<file path="config.mk">
export PLATFORM = ihp-sg13g2
export DESIGN_NAME = ehl_apb_mem_fill_flat
export DESIGN_NICKNAME = d
export VERILOG_FILES = /design/src/rtl/ehl_apb_mem_fill_if.sv /design/src/rtl/ehl_apb_mem_fill.sv /design/src/flat_wrapper.sv
export SDC_FILE = /design/constraint.sdc
export NUM_CORES = 1
export LEC_CHECK = 0
export BUFFER_PORTS_ARGS = -buffer_cell sg13g2_buf_4
export CORE_MARGIN = 25
export CORE_UTILIZATION = 30
export CTS_BUF_LIST = sg13g2_buf_16
export CTS_CLUSTER_DIAMETER = 200
export CTS_CLUSTER_SIZE = 7
export DETAILED_ROUTE_END_ITERATION = 8
export SYNTH_ARGS = -nofsm -noshare
export SYNTH_HDL_FRONTEND = slang
export SYNTH_SLANG_ARGS = --single-unit
</file>
<file path="constraint.sdc">
create_clock -name i_pclk -period 6 [get_ports i_pclk]
set_clock_uncertainty 0.05 [all_clocks]
set_input_delay 0.3 -clock i_pclk [delete_from_list [all_inputs] [get_ports i_pclk]]
set_output_delay 0.3 -clock i_pclk [all_outputs]
set_load 0.05 [all_outputs]
</file>
<file path="src/rtl/ehl_apb_mem_fill_if.sv">
// ehl_apb_mem_fill_if: APB bus between the fill/check master and the SPRAM slave
interface ehl_apb_mem_fill_if;
    logic [31:0] paddr;
    logic        psel;
    logic        penable;
    logic        pwrite;
    logic [31:0] pwdata;
    logic        pready;
    logic        pslverr;
    logic [31:0] prdata;
    modport master (output paddr, psel, penable, pwrite, pwdata, input pready, pslverr, prdata);
    modport slave  (input paddr, psel, penable, pwrite, pwdata, output pready, pslverr, prdata);
endinterface

</file>
<file path="src/rtl/ehl_apb_mem_fill.sv">
// ehl_apb_mem_fill: APB master that fills an SPRAM window with a pattern and/or reads it back and counts errors
module ehl_apb_mem_fill #(
    parameter int AWIDTH = 10,
    parameter int CNT_W  = 16
) (
    input  logic               i_pclk,
    input  logic               i_preset,
    input  logic               i_start,
    input  logic               i_abort,
    input  logic [1:0]         i_mode,
    input  logic [1:0]         i_pattern,
    input  logic [AWIDTH-1:0]  i_base_adr,
    input  logic [CNT_W-1:0]   i_num_words,
    input  logic [31:0]        i_seed,
    output logic               o_busy,
    output logic               o_done,
    output logic               o_aborted,
    output logic [CNT_W-1:0]   o_err_cnt,
    output logic [AWIDTH-1:0]  o_first_err_adr,
    ehl_apb_mem_fill_if.master apb
);
    typedef enum logic [1:0] {IDLE, SETUP, ACCESS, DONE} state_t;

    state_t              r_state;
    logic [1:0]          r_pattern;
    logic [AWIDTH-1:0]   r_base;
    logic [CNT_W-1:0]    r_num;
    logic [31:0]         r_seed;
    logic                r_two;
    logic                r_wr;
    logic [CNT_W-1:0]    r_idx;
    logic [AWIDTH-1:0]   r_adr;
    logic                r_psel;
    logic                r_penable;
    logic [31:0]         r_pwdata;
    logic                r_busy;
    logic                r_done;
    logic                r_aborted;
    logic [CNT_W-1:0]    r_err;
    logic [AWIDTH-1:0]   r_first;

    logic                w_err;
    logic                w_last;
    logic                w_sw;
    logic [31:0]         w_exp;
    logic [CNT_W-1:0]    w_nidx;
    logic [AWIDTH-1:0]   w_nadr;
    logic [31:0]         w_nwdata;
    logic [AWIDTH-1:0]   w_base;
    logic                w_swr;
    logic [31:0]         w_swdata;

    // Word value for a given index/address: used both as write data and as read expectation
    function automatic logic [31:0] f_pat(input logic [1:0] p, input logic [31:0] s,
                                          input logic [CNT_W-1:0] idx, input logic [AWIDTH-1:0] adr);
        logic [31:0] a;
        a = 32'(adr);
        return p == 2'd0 ? s : p == 2'd1 ? s + 32'(idx) : p == 2'd2 ? a : ~a;
    endfunction

    // Completion decode and precomputed values for the next word or for a fresh start
    always_comb begin
        w_exp    = f_pat(r_pattern, r_seed, r_idx, r_adr);
        w_err    = r_state == ACCESS && apb.pready && (apb.pslverr || (!r_wr && apb.prdata != w_exp));
        w_last   = r_idx + CNT_W'(1) == r_num;
        w_sw     = w_last && r_wr && r_two;
        w_nidx   = w_sw ? '0 : r_idx + CNT_W'(1);
        w_nadr   = w_sw ? r_base : r_adr + AWIDTH'(4);
        w_nwdata = r_wr && !w_sw ? f_pat(r_pattern, r_seed, w_nidx, w_nadr) : 32'd0;
        w_base   = i_base_adr & ~AWIDTH'(3);
        w_swr    = i_mode == 2'd0 || i_mode == 2'd2;
        w_swdata = w_swr ? f_pat(i_pattern, i_seed, '0, w_base) : 32'd0;
    end

    // Run FSM; every APB and status output is a flop so nothing glitches toward the slave
    always_ff @(posedge i_pclk or posedge i_preset) begin
        if (i_preset) begin
            r_state   <= IDLE;
            r_pattern <= '0;
            r_base    <= '0;
            r_num     <= '0;
            r_seed    <= '0;
            r_two     <= 1'b0;
            r_wr      <= 1'b0;
            r_idx     <= '0;
            r_adr     <= '0;
            r_psel    <= 1'b0;
            r_penable <= 1'b0;
            r_pwdata  <= '0;
            r_busy    <= 1'b0;
            r_done    <= 1'b0;
            r_aborted <= 1'b0;
            r_err     <= '0;
            r_first   <= '0;
        end else begin
            case (r_state)
                IDLE: begin
                    if (i_start) begin
                        r_pattern <= i_pattern;
                        r_base    <= w_base;
                        r_num     <= i_num_words;
                        r_seed    <= i_seed;
                        r_two     <= i_mode == 2'd2;
                        r_err     <= '0;
                        r_first   <= '0;
                        r_aborted <= 1'b0;
                        r_idx     <= '0;
                        if (i_num_words != '0) begin
                            r_wr     <= w_swr;
                            r_adr    <= w_base;
                            r_pwdata <= w_swdata;
                            r_psel   <= 1'b1;
                            r_busy   <= 1'b1;
                            r_state  <= SETUP;
                        end else begin
                            r_done  <= 1'b1;
                            r_state <= DONE;
                        end
                    end
                end
                SETUP: begin
                    r_penable <= 1'b1;
                    r_state   <= ACCESS;
                end
                ACCESS: begin
                    if (apb.pready) begin
                        if (w_err) begin
                            r_err <= r_err + CNT_W'(r_err != '1);
                            if (r_err == '0)
                                r_first <= r_adr;
                        end
                        r_penable <= 1'b0;
                        if (i_abort || (w_last && !w_sw)) begin
                            r_psel    <= 1'b0;
                            r_busy    <= 1'b0;
                            r_done    <= 1'b1;
                            r_aborted <= i_abort;
                            r_state   <= DONE;
                        end else begin
                            r_idx    <= w_nidx;
                            r_adr    <= w_nadr;
                            r_pwdata <= w_nwdata;
                            r_wr     <= r_wr && !w_sw;
                            r_state  <= SETUP;
                        end
                    end
                end
                default: begin
                    r_done  <= 1'b0;
                    r_state <= IDLE;
                end
            endcase
        end
    end

    assign apb.paddr       = {{(32-AWIDTH){1'b0}}, r_adr};
    assign apb.psel        = r_psel;
    assign apb.penable     = r_penable;
    assign apb.pwrite      = r_wr;
    assign apb.pwdata      = r_pwdata;
    assign o_busy          = r_busy;
    assign o_done          = r_done;
    assign o_aborted       = r_aborted;
    assign o_err_cnt       = r_err;
    assign o_first_err_adr = r_first;
endmodule

</file>
<file path="src/flat_wrapper.sv">
// flat-port wrapper written by rule: the top's interface ports become plain ports
module ehl_apb_mem_fill_flat 
#(
    parameter int AWIDTH = 10,
    parameter int CNT_W  = 16
)
  (i_pclk, i_preset, i_start, i_abort, i_mode, i_pattern, i_base_adr, i_num_words, i_seed, o_busy, o_done, o_aborted, o_err_cnt, o_first_err_adr, apb_paddr, apb_psel, apb_penable, apb_pwrite, apb_pwdata, apb_pready, apb_pslverr, apb_prdata);
  ehl_apb_mem_fill_if apb_i ();
  input  logic i_pclk;
  input  logic i_preset;
  input  logic i_start;
  input  logic i_abort;
  input  logic [1:0] i_mode;
  input  logic [1:0] i_pattern;
  input  logic [AWIDTH-1:0] i_base_adr;
  input  logic [CNT_W-1:0] i_num_words;
  input  logic [31:0] i_seed;
  output logic o_busy;
  output logic o_done;
  output logic o_aborted;
  output logic [CNT_W-1:0] o_err_cnt;
  output logic [AWIDTH-1:0] o_first_err_adr;
  output wire logic [$bits(apb_i.paddr)-1:0] apb_paddr;
  output wire logic [$bits(apb_i.psel)-1:0] apb_psel;
  output wire logic [$bits(apb_i.penable)-1:0] apb_penable;
  output wire logic [$bits(apb_i.pwrite)-1:0] apb_pwrite;
  output wire logic [$bits(apb_i.pwdata)-1:0] apb_pwdata;
  input wire logic [$bits(apb_i.pready)-1:0] apb_pready;
  input wire logic [$bits(apb_i.pslverr)-1:0] apb_pslverr;
  input wire logic [$bits(apb_i.prdata)-1:0] apb_prdata;
  assign apb_paddr = apb_i.paddr;
  assign apb_psel = apb_i.psel;
  assign apb_penable = apb_i.penable;
  assign apb_pwrite = apb_i.pwrite;
  assign apb_pwdata = apb_i.pwdata;
  assign apb_i.pready = apb_pready;
  assign apb_i.pslverr = apb_pslverr;
  assign apb_i.prdata = apb_prdata;
  ehl_apb_mem_fill #(.AWIDTH(AWIDTH), .CNT_W(CNT_W)) u_core (.i_pclk(i_pclk), .i_preset(i_preset), .i_start(i_start), .i_abort(i_abort), .i_mode(i_mode), .i_pattern(i_pattern), .i_base_adr(i_base_adr), .i_num_words(i_num_words), .i_seed(i_seed), .o_busy(o_busy), .o_done(o_done), .o_aborted(o_aborted), .o_err_cnt(o_err_cnt), .o_first_err_adr(o_first_err_adr), .apb(apb_i));
endmodule
</file>
==> summary by stage, run 1 <==
Synthesis
dfrbpq_1 takes more of the synthesized area than any other cell. Sorting the synthesized cells by area gives the leading types as dfrbpq_1 29%, o21ai_1 8.3%, buf_1 6.2%. The fraction of post-synthesis cell area in the top cell type by area is 29.3%. The synthesized netlist contains 38 unique library cells. The most used flip-flop cell after synthesis is dfrbpq_1. The number of synthesized register bits is 150.

The commonest cells after synthesis are 228 x o21ai_1, 213 x buf_1, 170 x nand2_1. Counting every instance in the synthesized netlist gives 1,960. For this run, the number of Yosys warnings is 1. The cell with the most instances after synthesis is o21ai_1. For this run, the register share of the synthesized area comes to around 29%. The cell area that synthesis handed to floorplanning was 0.0251 mm^2. The mean instance size in the synthesized netlist is 12.8 um^2.

Placed design
Input and output buffers added on the ports amount to 171. The congestion estimate from routability-driven global placement came to 0.574. The wire-length estimate of the detail-placed layout is 61.0 mm.

Floorplanning
The height of the chip is 339 um. Once the floorplan was initialized, standard cells occupied between 30% and 40% of the core. In this run the core area contains 76 standard-cell rows. The floorplan step defined a die boundary enclosing 0.115 mm^2. For this design the top-level I/O count stands at 196. For this floorplan the total number of well-tap instances is 0. Measured along the x axis, the die boundary spans ~340 um.

The core region is 0.0829 mm^2.

Timing
After routing, the total negative slack on setup checks comes to 0 ns. Derived from the worst setup path, the maximum achievable clock frequency is ~230 MHz. The remaining max-slew budget at the tightest pin is 67.6%.

The number of setup violations in the final report is 0. The max-fanout violation count came to 1. The total count of max-transition violations in the final report was 0. At the pin with the least slew margin, the transition time is 0.813 ns. The final worst-path cycle share is 72.0%. The total count of hold-check failures in the final report was 0.

The final critical path time including I/O delays and setup is approximately 4.3 ns. Setup repair after global routing left no endpoint under its margin.

Drt
The count of unresolved DRC violations after routing is 0. The routed design uses 5.02 mm of Metal4 wire. The via total after detailed routing is about 15,000.

Dividing the detail-routed wire length by the instance count gives around 35 um. After detailed routing, the total wire length is around 74 mm. The count of TritonRoute iterations in the first routing pass is 5.

Once detail routing completed, the nets flagged for antenna violations numbered 0. In this run, the number of DRC markers left after iteration 0 of detailed routing was ~1,200. Using the TritonRoute via totals, the vias-per-cell ratio works out to approximately 7.1. The total Metal3 wirelength after detailed routing is 32.7 mm. For this block, wires on Metal2 add up to 36.7 mm.

Layout
After filler insertion, the fill cell instance count of the layout stands at 5,444. The count of inserted antenna diode cells is 0. The relative area change from synthesis to final layout is 14.6%. Cells with a size suffix above 1 make up 11.3% of the layout. The net count of the finished layout is 2,191.

Worst setup path
The endpoint of the worst-slack reg-to-reg timing path is u_core.apb.pwdata[22]. The worst setup path is launched from a flop. The endpoint kind of the worst setup timing path is a flop. In this run the register-to-register setup slack is between 1.5 and 2 ns.

At the worst endpoint, the required time is 6.13 ns. The largest fanout on the critical path is 8. The critical path is of the flop to flop type.

The data arrival time of the critical path is 4.45 ns. The number of cell instances on the worst register-to-register path is 15. The critical register-to-register path startpoint is u_core.r_idx[6].

CTS
The number of hold buffers added after CTS was 0. CTS placed an instance of buf_16 at the clock tree root. In this run, CTS created clock tree buffers numbering 49.

After clock tree synthesis, the clock-pin slew on the worst setup and hold paths is 0.02 ns. The CTS H-tree depth is 5. The number of sinks driven by the clock tree is 150. The total setup buffers inserted after CTS is 0. Once the clock tree was built, the resizer swapped 0 gates to a different size. The clock tree buffer depth is 3. The TritonCTS clock tree is done. The clock latency on the worst-skew pair is 0.31 ns.

Worst hold path
For hold timing, the worst endpoint is u_core.r_seed[12]. The class of the tightest hold or removal check is input port to flop. The hold path startpoint is i_seed[12].

The worst hold path was traced through 3 stages.

Pwr
The analysis attributes to cell leakage a power of between 3000 and 4000 nW. The worst vdd rail ir drop is 0.00678 V. The overall power of the completed layout is 6.58 mW. The power per cell area is roughly 230 mW/mm^2.

Run
The max capacitance violation total is 0.

Global routing
The wire length of the first global-routing pass is between 100 and 150 mm. The total routing resource utilization after global routing is 8.19%. The number of global-route vias before repair is 14,211. Entering global routing, the biggest net connects 17 pins.

The total congestion overflow is 0. The initial antenna violation count was 0.

Outcome
The checks that failed: max-fanout violations. The flow ran to the end, but the final reports show violations.
placed cells by master, fill, tap and decap left out, types with 15 or more instances in the layout:
| cell | synthesis | final |
|---|---|---|
| buf_16 | 4 | 49 |
| nand4_1 | 35 | 35 |
| a21o_1 | 36 | 36 |
| or2_1 | 30 | 30 |
| nand2_1 | 170 | 170 |
| buf_1 | 213 | 180 |
| xnor2_1 | 78 | 78 |
| nor4_1 | 36 | 36 |
| inv_1 | 52 | 62 |
| and2_1 | 60 | 60 |
| nor2b_1 | 30 | 30 |
| a21oi_1 | 145 | 145 |
| nand3_1 | 66 | 66 |
| nand2b_1 | 54 | 54 |
| dfrbpq_1 | 150 | 150 |
| and3_1 | 23 | 23 |
| mux2_1 | 68 | 68 |
| a221oi_1 | 35 | 35 |
| nor3_1 | 61 | 61 |
| tielo | 1 | 22 |
| buf_4 | 16 | 171 |
| nor2_1 | 159 | 159 |
| nand3b_1 | 15 | 15 |
| xor2_1 | 25 | 25 |
| o21ai_1 | 228 | 228 |
| a22oi_1 | 53 | 53 |
| and4_1 | 19 | 19 |
sequential cells by signal, summed over array words and instances, names as in the netlist, 2 cells and up:
name                    cells
u_core.apb.pwdata          32
u_core.o_err_cnt           16
u_core.o_first_err_adr     10
u_core.r_adr               10
u_core.r_base               8
u_core.r_idx               16
u_core.r_num               16
u_core.r_pattern            2
u_core.r_seed              32
u_core.r_state              2
layer usage:
metal / part of all wire (%) / up-vias / GRT usage (%)
Metal1: - / 7089 / -
Metal3: 44 / 759 / 12.9
Metal5: 0.11 / - / 0
Metal2: 49 / 7027 / 20.0
Metal4: 6.7 / 13 / 0.528
worst max path at each step:
stage | from | endpoint | slack, ns | cells past startpoint
after floorplan | i_preset | u_core.apb.penable | 2.89 | 1
after global placement | u_core.r_idx[6] | u_core.apb.pwdata[22] | 1.88 | 15
after detailed placement | u_core.r_idx[6] | u_core.apb.pwdata[30] | 1.80 | 15
after CTS | u_core.r_idx[6] | u_core.apb.pwdata[22] | 1.74 | 15
after global routing | u_core.r_idx[6] | u_core.apb.pwdata[30] | 1.46 | 15
final | u_core.r_idx[6] | u_core.apb.pwdata[22] | 1.68 | 15
cells by family after synthesis:
kind of cell,after synthesis,synth area share (%)
compound gates,502,19.9
xor+xnor,103,5.97
buf+inv,346,11.4
flops,150,29.3
mux,69,5.00
other cells,1,0.0290
simple gates,789,28.3
per-stage QoR:
step / worst slack [ns] / utilization [%] / instance area (um^2) / instances / hold slack, ns
floorplan: 2.89 / - / 25200 / 1981 / 0.212
global placement: 1.88 / 31.9 / 26400 / 2040 / 0.230
detailed placement: 1.80 / 31.9 / 26400 / 2040 / 0.230
CTS: 1.74 / 34.6 / 28700 / 2099 / 0.0502
global route: 1.46 / 34.6 / 28700 / 2099 / 0.0509
finish: 1.68 / 34.6 / 28700 / 2099 / 0.123
worst max-delay path: stages, from the launching register on:
cell	delay, ns
dfrbpq_1	0.26
nand4_1	0.43
nor3_1	0.30
xnor2_1	0.41
xnor2_1	0.19
nor4_2	0.15
nand4_1	0.49
inv_2	0.23
nor3_1	0.10
a221oi_1	0.24
o21ai_1	0.20
a221oi_1	0.47
buf_1	0.29
mux2_2	0.23
a21oi_2	0.07
nand2b_1	0.10
power by group:
| group | switching, mW | total, mW | internal, mW |
|---|---|---|---|
| logic | 1.76 | 2.80 | 1.03 |
| registers | 0.258 | 2.14 | 1.88 |
| clock network | 0.455 | 1.64 | 1.19 |
final cells by class:
type / count / area (um^2) / share of cell area [%]
Clock buffer: 49 / 2220 / 7.74
Clock inverter: 10 / 54.4 / 0.190
Inverter: 54 / 298 / 1.04
Multi-Input combinational cell: 1463 / 14800 / 51.7
Sequential cell: 150 / 7350 / 25.6
Tie cell: 22 / 160 / 0.556
Timing Repair Buffer: 351 / 3790 / 13.2
No activity file was read; power rests on OpenSTA's default activity.
==> run 2: changes to the inputs <==
- ABC_AREA: unset -> 1
- clock period: 6 -> 4.5 ns (I/O delays scaled with it)
==> summary by stage, run 2 <==
CTS
TritonCTS built the clock tree. The number of sinks driven by the clock tree was 150 (unchanged). The CTS H-tree depth came to 5 (unchanged). In this run the clock root is driven by a buf_16. The clock slew at the register clock pins of the worst setup and hold paths is 0.02 ns (about the same). The clock tree buffer depth is 3 (unchanged). The clock latency on the worst-skew pair is 0.30 ns (about the same).

The number of buffers inserted during clock tree synthesis is 49 (unchanged).

Layout
The share of final-layout standard cells stronger than drive strength 1 is 15.4% (+4.1 points). The count of inserted antenna diode cells is 0 (unchanged). The library cells used most frequently in the layout, excluding fill and tap cells, are 298 x nand2_1, 202 x inv_1, 173 x o21ai_1. The most common library cell in the layout ignoring fill and taps is nand2_1.

The count of nets after finishing is 1,959 (-11%). The utilization of the core after routing is 37.3% (+2.7 points). Compared with the post-synthesis result, the final layout area differs by 23.3%.

Timing
The max-fanout violation count is 1 (unchanged). The maximum clock frequency is 238 MHz (+3.0%). The number of setup violations in the final report is 0 (unchanged).

The total count of max-transition violations in the final report is 0 (unchanged). The total count of hold-check failures in the final report is 0 (unchanged). The setup TNS is 0 ns (unchanged).

The measured slew at the worst slew-check pin is 0.523 ns (-0.290 ns). The remaining max-slew budget at the tightest pin was 79.1% (+12 points). The final critical path time including I/O delays and setup is 4.19 ns (-0.127 ns). The final worst-path cycle share is 93.2% (+21 points).

Pwr
The worst vdd rail ir drop is 0.00749 V (+11%). The internal power contribution is 5.49 mW (+34%). The power per cell area is 355 mW/mm^2 (+55%). The net switching component of the power was 3.29 mW (+33%).

The sequential cell fraction of total power came to 33.5% (+1.0 points). The clock network power share was 24.8% (-0.2 points). The switching share of total power was 37.5% (-0.17 points). The combinational fraction of design power came to 41.8% (-0.7 points). The leakage dissipation came to 2750 nW (-23%).

Global routing
The total routing resource utilization after global routing is 7.26% (-0.93 points). The pin count of the biggest net entering global routing is 17 (unchanged). The number of global-route vias before repair came to 11,142 (-22%). The initial antenna violation count was 0 (unchanged). The wire length of the first global-routing pass is 78.8 mm (-28%).

The total congestion overflow was 0 (unchanged).

Placed design
The port buffer count is 171 (unchanged). The routability congestion estimate from global placement is 0.541 (-5.9%). The placed wire-length estimate after detailed placement came to 44.0 mm (-28%).

Worst setup path
The setup path with the least slack is of type flop to flop. The slowest stage of the critical path is the dfrbpq_1 cell. The buffers plus inverters on the worst setup path is 5 (+3). The slack of the worst reg-to-reg path is 0.31 ns (-1.37 ns).

The data arrival time of the critical path is 4.31 ns (-0.14 ns). The largest fanout on the critical path came to 8 (unchanged). The biggest cell delay along the critical path is 0.26 ns (-0.23 ns). The kind of cell with the highest combined delay along the critical path is simple AND/OR/NAND/NOR gates. The critical path startpoint category is a flop. The required time reported for the critical path endpoint is 4.62 ns (-1.51 ns). The endpoint kind of the worst setup timing path is a flop.

Synthesis
The count of unique library cells instantiated by Yosys is 37 (-2.6%). By area the synthesized netlist is led by dfrbpq_1 37%, nand2_1 11%, o21ai_1 7.8%. The number of synthesized register bits was 150 (unchanged). The gate count of the mapped netlist came to 1,591 (-19%).

The cell with the most instances after synthesis is nand2_1. The mean instance size in the synthesized netlist is 12.6 um^2 (-1.4%). The most used flip-flop cell after synthesis is dfrbpq_1. The post-synth design cell area came to 0.0200 mm^2 (-20%). The fraction of post-synthesis cell area in the top cell type by area is 36.7% (+7.3 points).

dfrbpq_1 takes more of the synthesized area than any other cell. The sequential-to-total area share from yosys stat is 36.7% (+7.3 points). The count of yosys warnings during synthesis is 1 (unchanged). After synthesis, the most frequently instantiated cells are 298 x nand2_1, 192 x inv_1, 173 x o21ai_1.

Drt
The sum of Metal4 wire segment lengths after detailed routing is 2.17 mm (-57%). The count of unresolved DRC violations after routing is 0 (unchanged). The remaining antenna violation count is 0 (unchanged). The post-detailed-routing wire length came to 53.4 mm (-28%). The detailed-route vias per instance is 6.08 (-14%). The count of TritonRoute iterations in the first routing pass is 6 (+1). The total Metal3 wirelength after detailed routing is 23.3 mm (-29%).

The per-cell routed wire length is 28.6 um (-19%). The count of routing violations after the opening detailed-route iteration is 737 (-39%). The via total after detailed routing is 11,348 (-24%). The length of routed wiring on Metal2 came to 27.9 mm (-24%).

Floorplanning
The die area is 0.0952 mm^2 (-17%). The row count is 68 (-11%). The horizontal extent of the die is 309 um (-9.0%).

The initial core utilization was 30.3% (about the same). The number of tapcells came to 0 (unchanged). The I/O pin total is 196 (unchanged). The height of the chip is 309 um (-9.0%). The core outline area is 0.0663 mm^2 (-20%).

Run
The max capacitance violation total is 0 (unchanged).

Outcome
The final reports fail on max-fanout violations. The flow ran to the end, but the final reports show violations.

Worst hold path
The min-delay analysis places its worst path in the category input port to flop.
run 2: logic make-up after synthesis:
kind of cell,share of synthesized area [%]
multiplexers,0.634
flip-flops,36.7
AO/OA/AOI/OAI,17.6
other,0.0362
buffers and inverters,11.6
XOR/XNOR,5.57
AND/OR/NAND/NOR,27.9
run 2: power groups by stage:
stage / clock (mW) / sequential (mW) / combinational (mW)
final: 2.17 / 2.94 / 3.67
after global routing: 2.26 / 2.99 / 4.05
after CTS: 2.19 / 2.94 / 3.64
after detailed placement: 0 / 2.95 / 3.62
after global placement: 0 / 2.94 / 3.56
after floorplan: 0 / 3.15 / 2.49
run 2: area by class of cell:
cell class | instances | area, um^2
repair buffers | 302 | 3460
tie cells | 22 | 160
flip-flops and latches | 150 | 7350
fillers | 4292 | 41500
inverters | 198 | 1110
clock buffers | 49 | 2220
clock inverters | 10 | 54.4
multi-input cells | 1136 | 10400
run 2: repair_timing:
item | in CTS | in global routing
endpoints found under the setup margin | 0 | 30
gates resized for setup | 0 | 4
setup buffers | 0 | 11
hold buffers | 1 | 0
hold endpoints to repair | 1 | 0
run 2: per-stage QoR:
step	area (um^2)	hold WS, ns	total power, mW	std cells	worst slack [ns]
floorplan	20200	0.217	5.65	1612	1.24
global placement	22300	0.230	6.49	1797	0.355
detailed placement	22300	0.233	6.56	1797	0.227
CTS	24600	0.00124	8.77	1857	0.223
global route	24700	0.0142	9.30	1867	-0.0197
finish	24700	0.0412	8.77	1867	0.306
run 2: worst paths after layout:
check | start | depth (start not counted) | to
worst max-delay path | u_core.r_idx[1] | 37 | u_core.apb.pwdata[20]
worst min-delay path | apb_pready | 2 | u_core.apb.penable
worst max register to register | u_core.r_idx[1] | 37 | u_core.apb.pwdata[20]
worst min register to register | u_core.r_seed[26] | 2 | u_core.r_seed[26]
max in group asynchronous | i_preset | 6 | u_core.r_idx[10]
min in group asynchronous | i_preset | 2 | u_core.o_err_cnt[8]
run 2: metal layers:
layer,share of wire [%],vias up,global-route usage [%]
Metal5,0.022,-,0
Metal4,4.1,4,0.231
Metal3,44,319,11.5
Metal2,52,5240,18.0
Metal1,-,5785,-
==> run 3: changes to the inputs <==
==> constraint.sdc (replaced) <==
create_clock -name i_pclk -period 4.35 [get_ports i_pclk]
set_clock_uncertainty 0.05 [all_clocks]
set_input_delay 0.87 -clock i_pclk [delete_from_list [all_inputs] [get_ports i_pclk]]
set_output_delay 0.87 -clock i_pclk [all_outputs]
set_load 0.05 [all_outputs]
==> summary by stage, run 3 (synthesized netlist as in run 2, its figures left out) <==
Floorplanning
The row count is 68 (unchanged). The core outline area is 0.0663 mm^2 (unchanged). The I/O pin total is 196 (unchanged).

The number of tapcells came to 0 (unchanged). The die area came to 0.0952 mm^2 (unchanged). The height of the chip is 309 um (unchanged). The initial core utilization was 30.3% (unchanged).

The horizontal extent of the die was 309 um (unchanged).

Drt
The length of routed wiring on Metal2 is 28.0 mm (+0.41%). The sum of Metal4 wire segment lengths after detailed routing is 2.77 mm (+28%). The via total after detailed routing is 11,336 (-0.11%). The per-cell routed wire length is 28.8 um (+0.67%).

The detailed-route vias per instance is 6.03 (-0.74%). The count of unresolved DRC violations after routing came to 0 (unchanged). The count of routing violations after the opening detailed-route iteration is 754 (+2.3%). The post-detailed-routing wire length was 54.1 mm (+1.3%). The count of TritonRoute iterations in the first routing pass is 5 (-1). The total Metal3 wirelength after detailed routing is 23.3 mm (about the same).

The remaining antenna violation count was 0 (unchanged).

Layout
The total non-filler cell area in the finished layout came to 0.0248 mm^2 (+0.46%). The library cells used most frequently in the layout, excluding fill and tap cells, are 298 x nand2_1, 202 x inv_1, 173 x o21ai_1. The relative area change from synthesis to final layout is 23.9%. The number of inserted filler cells in the final layout came to 4,312 (+0.47%).

The final non-filler cell total is 1,879 (+0.64%). The combined area of the multi-input logic cells is 0.0104 mm^2 (about the same). The footprint of the flip-flops and latches was 0.00735 mm^2 (unchanged). The count of inserted antenna diode cells is 0 (unchanged). The share of final-layout standard cells stronger than drive strength 1 is 15.8% (+0.33 points).

The most common library cell in the layout ignoring fill and taps is nand2_1. The count of nets after finishing is 1,971 (+0.61%).

CTS
The number of buffers inserted during clock tree synthesis is 49 (unchanged). The TritonCTS clock tree is done. The CTS H-tree depth was 5 (unchanged). The clock root buffer master is buf_16.

The clock latency on the worst-skew pair is 0.29 ns (about the same). The number of buffers inserted by hold repair at cts was 0 (-1). The number of sinks driven by the clock tree is 150 (unchanged). The clock slew at the register clock pins of the worst setup and hold paths came to 0.02 ns (about the same). The clock tree buffer depth was 3 (unchanged).

Global routing
The number of global-route vias before repair was 11,092 (-0.45%). The wire length of the first global-routing pass is 79.4 mm (+0.76%). The initial antenna violation count is 0 (unchanged). The total congestion overflow is 0 (unchanged). The pin count of the biggest net entering global routing is 17 (unchanged). The total routing resource utilization after global routing was 7.35% (+0.094 points).

Pwr
The overall power of the completed layout was 9.12 mW (+3.9%). The worst vdd rail ir drop is 0.0102 V (+36%). The leakage dissipation is 2740 nW (-0.50%). The power per cell area came to 367 mW/mm^2 (+3.4%).

Timing
The measured slew at the worst slew-check pin came to 0.528 ns (+0.00510 ns). The total count of max-transition violations in the final report is 0 (unchanged). The total count of hold-check failures in the final report is 0 (unchanged). The max-fanout violation count is 1 (unchanged). The remaining max-slew budget at the tightest pin was 78.9% (-0.20 points). The setup TNS came to 0 ns (unchanged). The final worst setup slack is 0.303 ns (-0.00347 ns). The maximum clock frequency is 247 MHz (+3.6%).

The final worst-path cycle share is 93.0% (-0.15 points). The number of setup violations in the final report is 0 (unchanged). The final critical path time including I/O delays and setup was 4.05 ns (-0.147 ns).

Worst setup path
The endpoint kind of the worst setup timing path is a flop. The slowest library cell on the worst path is dfrbpq_1. The startpoint-to-endpoint class of the critical path is flop to flop. The biggest cell delay along the critical path is 0.25 ns (about the same). The largest fanout on the critical path is 8 (unchanged). The data arrival time of the critical path is 4.16 ns (-0.15 ns). The buffers plus inverters on the worst setup path is 3 (-2). The cell family contributing the most delay on the critical path is simple AND/OR/NAND/NOR gates. The required time reported for the critical path endpoint came to 4.46 ns (-0.16 ns).

The critical path startpoint category is a flop. The most common cell type on the critical path is nand2_2.

Placed design
The port buffer count is 171 (unchanged). The routability congestion estimate from global placement came to 0.541 (about the same). The setup slack at placement came to 0.201 ns (-0.0264 ns). The post-placement cell area was 0.0224 mm^2 (about the same). The placed instance count came to 1,797 (unchanged). The placed wire-length estimate after detailed placement is 44.4 mm (+0.95%).

Outcome
The run finished, with violations left. The checks that failed: max-fanout violations.

Worst hold path
The class of the tightest hold or removal check is flop to flop.

Run
The max capacitance violation total is 0 (unchanged).
==> run 3: cell types whose count changed in the layout (fill, tap and decap cells not counted) <==
cell	change
dlygate4sd3_1	-1
buf_1	+6
buf_8	+1
buf_2	+6
nor3_1	-1
nor3_2	+1
==> run 3: where the power goes <==
| part | total, mW | switching (mW) | internal [mW] |
|---|---|---|---|
| sequential | 3.03 | 0.353 | 2.67 |
| combinational | 3.84 | 2.45 | 1.39 |
| clock | 2.25 | 0.610 | 1.64 |
| total | 9.12 | 3.41 | 5.70 |
==> run 3: path summary, 6_finish.rpt <==
kind	startpoint	to	slack (ns)	depth (start not counted)
max	u_core.r_idx[1]	u_core.apb.pwdata[31]	0.30	33
min reg2reg	u_core.r_seed[26]	u_core.r_seed[26]	0.24	2
max in group asynchronous	i_preset	u_core.o_first_err_adr[3]	2.29	6
max reg2reg	u_core.r_idx[1]	u_core.apb.pwdata[31]	0.30	33
min	u_core.r_seed[26]	u_core.r_seed[26]	0.24	2
min in group asynchronous	i_preset	u_core.r_num[13]	1.02	2
==> run 3: cell type report <==
class                           count  area share (%)
Inverter                          198            4.46
Timing Repair Buffer              314            14.3
Clock inverter                     10           0.219
Tie cell                           22           0.643
Multi-Input combinational cell   1136            41.8
Sequential cell                   150            29.6
Clock buffer                       49            8.95
==> run 3: repair_timing <==
action                     4_1_cts  5_1_grt
gates resized for setup          0        9
setup endpoints to repair        0       39
setup buffers                    0       24
==> run 3: per-stage QoR <==
stage	util (%)	hold slack (ns)
global route	37.5	0.249
finish	37.5	0.237
global placement	33.8	0.229
CTS	37.2	0.240
detailed placement	33.8	0.233
floorplan	-	0.217
==> run 3: worst reg2reg max path: cells and delay by family (launching register included) <==
| kind | cells | stage delay (ns) |
|---|---|---|
| buffers and inverters | 3 | 0.31 |
| DFF | 1 | 0.25 |
| and+or+nand+nor | 26 | 2.80 |
| xor gates and xnor gates | 2 | 0.29 |
| AOI/OAI and AO/OA | 2 | 0.21 |
==> run 3: metal layers <==
| metal | track usage (%) | share of wire, % | up-vias |
|---|---|---|---|
| Metal5 | 0 | 0.0018 | - |
| Metal4 | 0.213 | 5.1 | 2 |
| Metal3 | 11.5 | 43 | 360 |
| Metal2 | 18.4 | 52 | 5167 |
| Metal1 | - | - | 5807 |
